### config.mk
export PLATFORM = ihp-sg13g2
export DESIGN_NAME = program_loader
export DESIGN_NICKNAME = d
export VERILOG_FILES = /design/src/rtl/program_loader.sv
export SDC_FILE = /design/constraint.sdc
export NUM_CORES = 1
export LEC_CHECK = 0
export ABC_AREA = 1
export BUFFER_PORTS_ARGS = -buffer_cell sg13g2_buf_1
export CAP_MARGIN = 20
export CORE_ASPECT_RATIO = 1.2
export CORE_MARGIN = 20
export CORE_UTILIZATION = 55
export DETAILED_ROUTE_END_ITERATION = 8
export PLACE_DENSITY = 0.91
export SYNTH_ARGS = -nofsm -noshare
export SYNTH_HDL_FRONTEND = slang
export SYNTH_SLANG_ARGS = --single-unit
### constraint.sdc
create_clock -name clk -period 2 [get_ports clk]
set_clock_uncertainty 0.15 [all_clocks]
set_input_delay 0 -clock clk [delete_from_list [all_inputs] [get_ports clk]]
set_output_delay 0 -clock clk [all_outputs]
set_load 0.05 [all_outputs]
### src/rtl/program_loader.sv
// program_loader: boot-time image loader sitting in front of the processor core.
// Accepts a length word N, then N data words, on a valid/ready stream. The data
// words are written to memory at sequential addresses starting at START_ADDR,
// and the address wraps modulo 2^ADDR_W. The core is held in reset until the
// whole image has been written.
// Build option: define LOADER_CHECKSUM_EN to require a trailing checksum word.
// The checksum is the 16-bit wrapping sum of the data words.
module program_loader #(
   parameter int ADDR_W     = 12,
   parameter int START_ADDR = 0
) (
   input  logic              clk,
   input  logic              rst,
   input  logic              i_valid,
   input  logic [15:0]       i_data,
   output logic              o_ready,
   output logic              o_mem_we,
   output logic [ADDR_W-1:0] o_mem_addr,
   output logic [15:0]       o_mem_data,
   output logic              o_core_rst,
   output logic              o_done,
   output logic              o_error,
   output logic [ADDR_W:0]   o_count
);

   typedef enum logic [2:0] {
      LEN,
      LOAD,
`ifdef LOADER_CHECKSUM_EN
      CHK,
`endif
      FLUSH,
      DONE,
      ERR
   } state_t;

`ifdef LOADER_CHECKSUM_EN
   localparam state_t POST_LOAD = CHK;
`else
   localparam state_t POST_LOAD = FLUSH;
`endif

   localparam logic [ADDR_W-1:0] START   = ADDR_W'(START_ADDR);
   localparam int unsigned       MAX_LEN = 32'd1 << ADDR_W;

   state_t              state, stateNext;
   logic                readyQ, readyNext;
   logic                weQ;
   logic [ADDR_W-1:0]   addrQ;
   logic [15:0]         dataQ;
   logic [ADDR_W:0]     countQ;
   logic [ADDR_W:0]     lenQ;
   logic                xfer;
   logic                lastWord;
   logic                tooLong;
`ifdef LOADER_CHECKSUM_EN
   logic [15:0]         sumQ;
`endif

   assign xfer     = i_valid & readyQ;
   assign lastWord = (countQ + (ADDR_W+1)'(1)) == lenQ;
   assign tooLong  = 32'(i_data) > MAX_LEN;

   // State register
   always_ff @(posedge clk) begin
      if (rst) state <= LEN;
      else     state <= stateNext;
   end

   // Next-state selection and registered-ready precompute
   always_comb begin
      stateNext = state;
      readyNext = 1'b0;
      case (state)
         LEN: begin
            if (xfer) begin
               if (i_data == 16'd0) stateNext = POST_LOAD;
               else if (tooLong)    stateNext = ERR;
               else                 stateNext = LOAD;
            end
         end
         LOAD: begin
            if (xfer && lastWord) stateNext = POST_LOAD;
         end
`ifdef LOADER_CHECKSUM_EN
         CHK: begin
            if (xfer) stateNext = (i_data == sumQ) ? FLUSH : ERR;
         end
`endif
         FLUSH:   stateNext = DONE;
         DONE:    stateNext = DONE;
         ERR:     stateNext = ERR;
         default: stateNext = ERR;
      endcase
`ifdef LOADER_CHECKSUM_EN
      readyNext = (stateNext == LEN) || (stateNext == LOAD) || (stateNext == CHK);
`else
      readyNext = (stateNext == LEN) || (stateNext == LOAD);
`endif
   end

   // Datapath: length latch, memory write port, word counter and running sum
   always_ff @(posedge clk) begin
      if (rst) begin
         readyQ <= 1'b0;
         weQ    <= 1'b0;
         addrQ  <= START;
         dataQ  <= '0;
         countQ <= '0;
         lenQ   <= '0;
`ifdef LOADER_CHECKSUM_EN
         sumQ   <= '0;
`endif
      end else begin
         readyQ <= readyNext;
         weQ    <= 1'b0;
         if (state == LEN && xfer) lenQ <= (ADDR_W+1)'(i_data);
         if (state == LOAD && xfer) begin
            weQ    <= 1'b1;
            addrQ  <= START + countQ[ADDR_W-1:0];
            dataQ  <= i_data;
            countQ <= countQ + (ADDR_W+1)'(1);
`ifdef LOADER_CHECKSUM_EN
            sumQ   <= sumQ + i_data;
`endif
         end
      end
   end

   assign o_ready    = readyQ;
   assign o_mem_we   = weQ;
   assign o_mem_addr = addrQ;
   assign o_mem_data = dataQ;
   assign o_count    = countQ;
   assign o_done     = (state == DONE);
   assign o_error    = (state == ERR);
   assign o_core_rst = (state != DONE);

endmodule
==> results of run 1 <==
==> final timing paths <==
check / from / endpoint / depth (start not counted)
min reg2reg: o_mem_data[15] / o_mem_data[15] / 2
max: o_count[0] / state[1] / 11
max reg2reg: o_count[0] / state[1] / 11
min: i_data[6] / lenQ[6] / 4
==> flip-flops by register name, indices dropped and copies added, names as in the netlist <==
signal	cells
o_mem_data	16
lenQ	13
o_count	13
o_mem_addr	12
state	3
o_mem_we	1
o_ready	1
==> cells in the final DEF (no fill, tap or decap) <==
cell type	count
buf_1	97
nand4_1	5
nand3b_1	2
xor2_1	2
dfrbpq_2	1
buf_8	16
nand2_1	54
nor2_1	13
dlygate4sd3_1	18
nor2b_1	4
tiehi	59
dfrbpq_1	58
buf_4	2
and2_1	1
o21ai_1	52
a22oi_1	1
nor3_2	4
inv_1	51
buf_2	4
nand2_2	3
inv_2	1
nor3_1	6
a21oi_1	56
xnor2_1	4
nand3_1	16
nor4_1	4
==> worst min-delay path, delay by kind of cell <==
kind / cells / cell delay [ns]
compound gates: 1 / 0.05
buf+inv: 3 / 0.50
==> stage by stage <==
stage / setup WS, ns / instances
5_1_grt: -0.0200 / 534
4_1_cts: 0.0321 / 528
6_report: 0.125 / 534
3_5_place_dp: 0.113 / 488
3_3_place_gp: 0.239 / 488
2_1_floorplan: 0.107 / 408
==> routing by layer <==
layer	vias to the layer above	GRT usage (%)	wire (µm)
Metal1	1520	-	-
Metal2	1297	24.1	6340
Metal3	148	11.5	4390
Metal4	0	0.681	954
Metal5	-	0	0
==> cell families after synthesis <==
kind of cell / synth area share [%]
simple gates: 17.7
flops: 54.7
buf+inv: 7.04
xor+xnor: 1.65
compound gates: 18.7
other cells: 0.137
==> power by group through the flow <==
stage / clock (mW) / sequential, mW / combinational, mW
after floorplan: 0 / 1.66 / 0.0681
after global placement: 0 / 1.66 / 0.103
after detailed placement: 0 / 1.66 / 0.106
after CTS: 0.955 / 1.64 / 0.129
after global routing: 1.01 / 1.65 / 0.149
final: 0.946 / 1.65 / 0.135
==> final cells by class <==
| cell class | instances | share of cell area, % |
|---|---|---|
| Clock inverter | 5 | 0.385 |
| Multi-Input combinational cell | 227 | 28.7 |
| Inverter | 47 | 3.64 |
| Clock buffer | 17 | 5.54 |
| Sequential cell | 59 | 40.9 |
| Tie cell | 59 | 6.05 |
| Timing Repair Buffer | 120 | 14.8 |
==> timing repair <==
action,CTS,global route
setup buffers,0,6
gates resized for setup,0,6
setup endpoints to repair,0,3
hold endpoints to repair,40,0
hold buffers,18,0
==> flow_summary_export.csv, run 1 <==
group,metric,value,unit
outcome,status,"finished, violations left",
outcome,violations,"max-fanout violations",
power,power_switching,432,µW
synth,synth_top_cell_area_share,54.7,%
cts,cts_sinks,59,
cts,path_clk_slew,0.03,ns
run,cap_violations,0,
finish,final_util,77.7,%
global_route,grt_pass1_vias,2791,
place,placed_area,6290,µm²
cts,htree_num_levels,4,
power,seqPwrFrac,60.3,%
cts,root_buffer,"buf_4",
global_route,grt_usage,8.71,%
detailed_routing,drtPass1Iterations,4,
sta,setup_viol_count_final,0,
synth,yosys_warnings,1,
worst_setup_path,r2r_slack,0.12,ns
power,p_clk_share,34.7,%
global_route,gr-total-overflow,0,
global_route,antenna_found_initial,0,
place,hpwl,8.42,mm
synth,yosys-top-cells-count,"59 x dfrbpq_1, 56 x a21oi_1, 56 x nand2_1",
finish,nets,550,
synth,synth_top_area_cell,"dfrbpq_1",
worst_setup_path,max_stage_delay,0.22,ns
finish,multi_input_area,2030,µm²
die,start_util,58.0,%
place,io_buffers,64,
cts,clk_latency,0.34,ns
die,dieArea,19100,µm²
sta,setup_tns,0,ns
detailed_routing,wl,11.7,mm
synth,syn-cell-area,5290,µm²
die,tap_cells,0,
die,die_w,129,µm
worst_setup_path,crit_path_top_delay_cell,"dfrbpq_1",
synth,yosys-top-cells-area,"dfrbpq_1 55%, a21oi_1 9.6%, o21ai_1 8.9%, nand2_1 7.7%, inv_1 4.8%",
detailed_routing,wire_per_inst,21.9,µm
cts,cts_buffer_depth,2,
finish,seq_area,2890,µm²
worst_setup_path,required,2.05,ns
worst_setup_path,cp_max_fo,4,
power,total_power,2.73,mW
cts,cts_tree,"built",
worst_setup_path,cpMostUsedCell,"nand3_1",
finish,fillers,374,
worst_setup_path,path_cells,"nand3_1 -> nor3_2 -> nand4_1 -> buf_4 -> nor3_2 -> nand3_1 -> nand2_2 -> xor2_1 -> nor2b_1 -> nand3_1 -> a21oi_1",
detailed_routing,drtIter0Drc,179,
worst_setup_path,critPathLaunchType,"flop",
place,gp_congestion,0.539,
worst_setup_path,worstPathBufferInverterCount,1,
sta,whs,0.0949,ns
synth,syn_inst,350,
finish,diodes,0,
detailed_routing,vias,2965,
synth,ys_seq_elements,59,
synth,synth_cell_types,20,
worst_setup_path,arrival,1.92,ns
finish,syn2layout_area_growth,33.9,%
die,pin_count,65,
synth,synth_ff_type,"dfrbpq_1",
cts,cts_buffers,17,
detailed_routing,drcViolationCount,0,
worst_setup_path,path_delay_family,"simple AND/OR/NAND/NOR gates",
detailed_routing,vias_per_cell,5.55,
die,design.core.area,9110,µm²
finish,drive_gt1_share,5.81,%
sta,drv_fanout,1,
die,rows,27,
power,switching_share,15.9,%
global_route,grt_max_degree,17,
synth,seq_area_frac_synth,54.7,%
worst_setup_path,criticalPathCategory,"reg2reg",
die,dieHeight,147,µm
power,p_leak,173,nW
sta,relSlewSlack,89.0,%
sta,drv_slew,0,
sta,hold_viol_final,0,
sta,min_period,1.88,ns
power,irDropWorstVdd,4.63,mV
finish,design_area,7080,µm²
power,power.density,385,nW/µm²
sta,worst_pin_slew,0.275,ns
global_route,grt_pass1_wl,17.9,mm
sta,final.period_utilization,93.8,%
synth,synth.most_common_cell,"dfrbpq_1",
sta,fmax,533,MHz
synth,syn_avg_cell_area,15.1,µm²
min_path,hold_class,"in2reg",
power,pwr-share-comb,4.9,%
worst_setup_path,worstSetupEndpointType,"flop",
detailed_routing,ant_nets,0,
power,p_int,2.29,mW
No activity file was read; power rests on OpenSTA's default activity.
==> run 2, diff against run 1 <==
--- a/config.mk
+++ b/config.mk
@@ -8,11 +8,13 @@
 export ABC_AREA = 1
 export BUFFER_PORTS_ARGS = -buffer_cell sg13g2_buf_1
 export CAP_MARGIN = 20
+export CELL_PAD_IN_SITES_DETAIL_PLACEMENT = 2
+export CELL_PAD_IN_SITES_GLOBAL_PLACEMENT = 2
 export CORE_ASPECT_RATIO = 1.2
 export CORE_MARGIN = 20
-export CORE_UTILIZATION = 55
+export CORE_UTILIZATION = 35
 export DETAILED_ROUTE_END_ITERATION = 8
-export PLACE_DENSITY = 0.91
+export PLACE_DENSITY = 0.9
 export SYNTH_ARGS = -nofsm -noshare
 export SYNTH_HDL_FRONTEND = slang
 export SYNTH_SLANG_ARGS = --single-unit
==> run 2 against run 1 <==
Compared with the run above:
- the flow still finishes with violations (max-fanout violations)
- critical endpoint is now o_ready
- register-to-register slack improved by 0.03 ns
- setup slack improved by 0.029 ns
- critical path depth rose by 1
- hold slack improved by 0.0099 ns
- largest cell class unchanged
- maximum frequency rose by 1.6%
- combinational power rose by 6%
- cell count fell by 0.56%
- power rose by 1.8%
==> flow_summary_export.csv, run 2 (synthesized netlist as in run 1, its figures left out) <==
group,metric,value,unit
worst_setup_path,cp_max_fo,6,
cts,cts_sinks,59,
min_path,hold_class,"in2reg",
place,dp.cells,484,
cts,cts_buffer_depth,2,
finish,drive_gt1_share,6.59,%
detailed_routing,wire_per_inst,27.7,µm
worst_setup_path,arrival,1.92,ns
cts,cts_buffers,17,
power,p_leak,475,nW
detailed_routing,wl_metal3,5.61,mm
place,pre_cts_ws,-0.00332,ns
die,design.core.area,14400,µm²
detailed_routing,drtIter0Drc,130,
sta,hold_viol_final,0,
power,seqPwrFrac,59.3,%
sta,fmax,542,MHz
sta,whs,0.105,ns
finish,layout_common_cells,"92 x buf_1, 59 x tiehi, 57 x dfrbpq_1, 56 x a21oi_1, 55 x nand2_1",
detailed_routing,drcViolationCount,0,
worst_setup_path,cpMostUsedCell,"nand3_1",
worst_setup_path,crit_path_top_delay_cell,"dfrbpq_2",
finish,fin_cells,531,
finish,largest_reg_flops,16,
worst_setup_path,worstPathBufferInverterCount,1,
worst_setup_path,max_stage_delay,0.22,ns
power,p_int,2.29,mW
outcome,violations,"max-fanout violations",
worst_setup_path,startpoint,"o_count[1]",
cts,path_clk_slew,0.03,ns
worst_setup_path,r2r_end,"o_ready",
detailed_routing,ant_nets,0,
sta,setup_viol_count_final,0,
detailed_routing,metal2Wirelength,8.82,mm
global_route,grt_pass1_vias,3063,
sta,min_period,1.85,ns
run,cap_violations,0,
place,io_buffers,64,
power,p_clk_share,35.5,%
outcome,status,"finished, violations left",
global_route,grt_usage,7.59,%
cts,root_buffer,"buf_4",
worst_setup_path,path_cells,"nand3_1 -> nor3_2 -> nand4_1 -> buf_2 -> nor3_2 -> nand3_1 -> nand2_2 -> xor2_1 -> nor2b_1 -> nand3_1 -> nand2_1 -> nor2_1",
die,dieHeight,175,µm
global_route,gr-total-overflow,0,
detailed_routing,vias,2905,
worst_setup_path,path_delay_family,"simple AND/OR/NAND/NOR gates",
detailed_routing,wl,14.7,mm
sta,drv_slew,0,
global_route,antenna_found_initial,0,
cts,htree_num_levels,4,
die,pin_count,65,
sta,final.period_utilization,92.3,%
finish,final_util,49.2,%
finish,syn2layout_area_growth,33.7,%
sta,drv_fanout,1,
die,tap_cells,0,
finish,final_common_cell,"buf_1",
die,die_w,152,µm
power,irDropWorstVdd,8.75,mV
worst_setup_path,reg2reg_from,"o_count[1]",
cts,clk_latency,0.34,ns
sta,finalWorstSetupSlack,0.154,ns
worst_setup_path,required,2.07,ns
die,dieArea,26600,µm²
power,pwr-share-comb,5.1,%
power,switching_share,17.3,%
worst_setup_path,worstSetupEndpointType,"flop",
sta,setup_tns,0,ns
worst_setup_path,critPathLaunchType,"flop",
detailed_routing,wl_metal4,294,µm
worst_setup_path,endpoint,"o_ready",
detailed_routing,drtPass1Iterations,4,
die,rows,34,
power,power.density,393,nW/µm²
global_route,grt_max_degree,17,
place,gp_congestion,0.533,
global_route,grt_pass1_wl,22.0,mm
sta,worst_pin_slew,0.356,ns
place,hpwl,10.2,mm
finish,diodes,0,
worst_setup_path,r2r_slack,0.15,ns
die,start_util,36.8,%
sta,rsz0062_at_grt,"no",
cts,cts_tree,"built",
detailed_routing,vias_per_cell,5.47,
worst_setup_path,criticalPathCategory,"reg2reg",
finish,nets,547,
worst_setup_path,path_depth,12,
sta,relSlewSlack,85.8,%
power,power_switching,481,µW
worst_setup_path,reg2regPathDepth,12,
[run 2: worst min-delay path by stage]
stage / from / end / slack, ns / cells after the start
final: rst / state[1] / 0.10 / 3
after global routing: i_data[11] / lenQ[11] / 0.10 / 4
after CTS: i_data[1] / lenQ[1] / 0.08 / 4
after detailed placement: i_data[1] / lenQ[1] / 0.05 / 3
after global placement: i_data[2] / lenQ[2] / 0.05 / 3
after floorplan: i_data[0] / lenQ[0] / -0.04 / 2
[run 2: metrics by stage]
stage | power (mW) | area [µm²]
global placement | 1.76 | 6260
detailed placement | 1.77 | 6260
floorplan | 1.73 | 5710
finish | 2.77 | 7070
global route | 2.86 | 7070
CTS | 2.77 | 6980
[run 2: repair_timing]
item                                    CTS  global route
hold buffers                             18             0
hold endpoints to repair                 36             0
resized for setup                         0            10
pin swaps                                 0             3
endpoints found under the setup margin    2             3
setup buffers                             1             6
[run 2: worst register-to-register path, stage by stage (launching register included)]
cell and delay, ns:
dfrbpq_2 0.22, nand3_1 0.15, nor3_2 0.11, nand4_1 0.10, buf_2 0.12, nor3_2 0.12, nand3_1 0.19, nand2_2 0.08
xor2_1 0.13, nor2b_1 0.12, nand3_1 0.12, nand2_1 0.08, nor2_1 0.04
[run 2: layer usage]
metal / GRT usage (%) / part of all wire, %
Metal5: 0 / 0
Metal4: 0.121 / 2.0
Metal3: 10.4 / 38
Metal2: 21.2 / 60
[run 2: layout make-up]
cell class	instances	area, µm²
Clock buffer	17	392
Clock inverter	5	27.2
Fill cell	963	7310
Inverter	47	259
Multi-Input combinational cell	227	2030
Sequential cell	59	2890
Tie cell	59	428
Timing Repair Buffer	117	1030
[run 2: power by group through the flow]
stage	combinational [mW]	clock, mW	sequential, mW
finish	0.143	0.986	1.65
CTS	0.132	0.992	1.64
global placement	0.105	0	1.66
global route	0.157	1.05	1.65
detailed placement	0.110	0	1.66
floorplan	0.0681	0	1.66
==> run 3, diff against run 2 <==
--- a/config.mk
+++ b/config.mk
@@ -12,9 +12,10 @@
 export CELL_PAD_IN_SITES_GLOBAL_PLACEMENT = 2
 export CORE_ASPECT_RATIO = 1.2
 export CORE_MARGIN = 20
-export CORE_UTILIZATION = 35
+export CORE_UTILIZATION = 38
 export DETAILED_ROUTE_END_ITERATION = 8
-export PLACE_DENSITY = 0.9
+export PLACE_DENSITY = 0.95
+export RECOVER_POWER = 50
 export SYNTH_ARGS = -nofsm -noshare
 export SYNTH_HDL_FRONTEND = slang
 export SYNTH_SLANG_ARGS = --single-unit
==> constraint.sdc (replaced) <==
create_clock -name clk -period 2.2 [get_ports clk]
set_clock_uncertainty 0.15 [all_clocks]
set_input_delay 0 -clock clk [delete_from_list [all_inputs] [get_ports clk]]
set_output_delay 0 -clock clk [all_outputs]
set_load 0.05 [all_outputs]
==> run 3 against run 2 <==
Compared with the run above:
- the run still ends with max-fanout violations unresolved
- die area shrank 6.0%
- cell area grew 1.1%
- utilization grew 4.3 points
- hold slack gained 0.019 ns
- combinational power is essentially flat
- cell count grew 1.3%
- first-iteration DRC count grew 120%
- critical endpoint is now state[0]
==> flow_summary_export.csv, run 3 (synthesized netlist as in run 1, its figures left out) <==
group,metric,value,unit
outcome,status,"finished, violations left",
outcome,violations,"max-fanout violations",
worst_setup_path,cp_max_fo,5,
global_route,grt_max_degree,17,
cts,cts_buffer_depth,2,
sta,fmax,458,MHz
run,cap_violations,0,
worst_setup_path,arrival,2.24,ns
place,placed_area,6270,µm²
cts,cts_tree,"built",
die,design.core.area,13400,µm²
detailed_routing,vias_per_cell,6.23,
sta,whs,0.124,ns
worst_setup_path,criticalPathCategory,"reg2reg",
min_path,hold_class,"in2reg",
detailed_routing,wl_metal4,1.61,mm
cts,cts_buffers,17,
finish,syn2layout_area_growth,35.1,%
power,irDropWorstVdd,4.03,mV
finish,largest_reg_flops,16,
place,dp.cells,486,
finish,final_util,53.5,%
finish,seq_area,2900,µm²
detailed_routing,drcViolationCount,0,
global_route,antenna_found_initial,0,
worst_setup_path,required,2.25,ns
cts,htree_num_levels,4,
cts,cts_sinks,59,
detailed_routing,ant_nets,0,
die,start_util,39.6,%
detailed_routing,wl_metal3,6.66,mm
detailed_routing,vias,3354,
cts,path_clk_slew,0.03,ns
sta,drv_slew,0,
sta,setup_viol_count_final,0,
die,rows,33,
sta,relSlewSlack,84.1,%
sta,setup_tns,0,ns
global_route,grt_pass1_vias,3372,
finish,final_common_cell,"buf_1",
sta,finalWorstSetupSlack,0.0148,ns
detailed_routing,wire_per_inst,34.6,µm
place,io_buffers,64,
detailed_routing,wl,18.6,mm
finish,multi_input_area,2050,µm²
finish,fin_cells,538,
cts,clk_latency,0.33,ns
die,die_w,148,µm
global_route,gr-total-overflow,0,
die,pin_count,65,
finish,fillers,861,
place,hpwl,10.8,mm
sta,hold_viol_final,0,
worst_setup_path,worstSetupEndpointType,"flop",
detailed_routing,drtPass1Iterations,4,
sta,worst_pin_slew,0.399,ns
cts,root_buffer,"buf_4",
power,total_power,2.53,mW
global_route,grt_pass1_wl,25.9,mm
power,p_leak,416,nW
die,dieArea,25000,µm²
finish,design_area,7140,µm²
power,power.density,355,nW/µm²
finish,drive_gt1_share,6.69,%
finish,diodes,0,
place,pre_cts_ws,0.168,ns
worst_setup_path,critPathLaunchType,"flop",
finish,layout_common_cells,"102 x buf_1, 59 x tiehi, 56 x dfrbpq_1, 55 x a21oi_1",
sta,drv_fanout,1,
die,tap_cells,0,
detailed_routing,metal2Wirelength,10.3,mm
sta,min_period,2.19,ns
die,dieHeight,169,µm
place,gp_congestion,0.536,
sta,final.period_utilization,99.3,%
finish,nets,554,
detailed_routing,drtIter0Drc,283,
global_route,grt_usage,9.69,%
-- run 3: cell count changes in the layout (fill, tap and decap cells not counted), sizes merged --
cell         previous run  this run
buf                   116       122
dlygate4sd3            18        19
-- run 3: worst max-delay path, stage by stage (launching register included) --
cell      delay [ns]
dfrbpq_2        0.22
nand3_1         0.19
nor3_2          0.19
nand4_1         0.15
buf_4           0.11
nor3_2          0.13
nand3_1         0.20
buf_1           0.11
nand2_1         0.04
nand3_1         0.09
nand2_2         0.07
nand3_1         0.21
nand2_2         0.10
a21oi_1         0.07
-- run 3: power by group --
group	total (mW)	internal, mW	switching, mW
logic	0.146	0.0508	0.0955
clock network	0.887	0.554	0.333
registers	1.50	1.48	0.0161
total	2.53	2.09	0.444
-- run 3: metal layers --
metal | share of wire [%] | GRT usage, % | vias to the layer above
Metal1 | - | - | 1534
Metal2 | 55 | 28.6 | 1646
Metal3 | 36 | 12.0 | 172
Metal4 | 8.7 | 0.352 | 2
Metal5 | 0.086 | 0 | -
-- run 3: layout make-up --
cell class	count	area share [%]
repair buffers	124	15.2
flip-flops and latches	59	40.5
inverters	47	3.58
clock inverters	5	0.381
tie cells	59	6.00
multi-input cells	227	28.8
clock buffers	17	5.49
-- run 3: final timing paths --
path | startpoint | endpoint | slack (ns) | depth (start not counted)
min reg2reg | o_mem_data[15] | o_mem_data[15] | 0.15 | 2
max reg2reg | o_count[1] | state[0] | 0.01 | 13
min | i_data[8] | o_mem_data[8] | 0.12 | 4
max | o_count[1] | state[0] | 0.01 | 13
-- run 3: repair_timing --
action | 4_1_cts | 5_1_grt
endpoints found under the setup margin | 1 | 3
gates resized for setup | 0 | 14
hold buffers | 19 | 0
hold endpoints to repair | 36 | 0
pin swaps | 1 | 9
setup buffers | 1 | 10
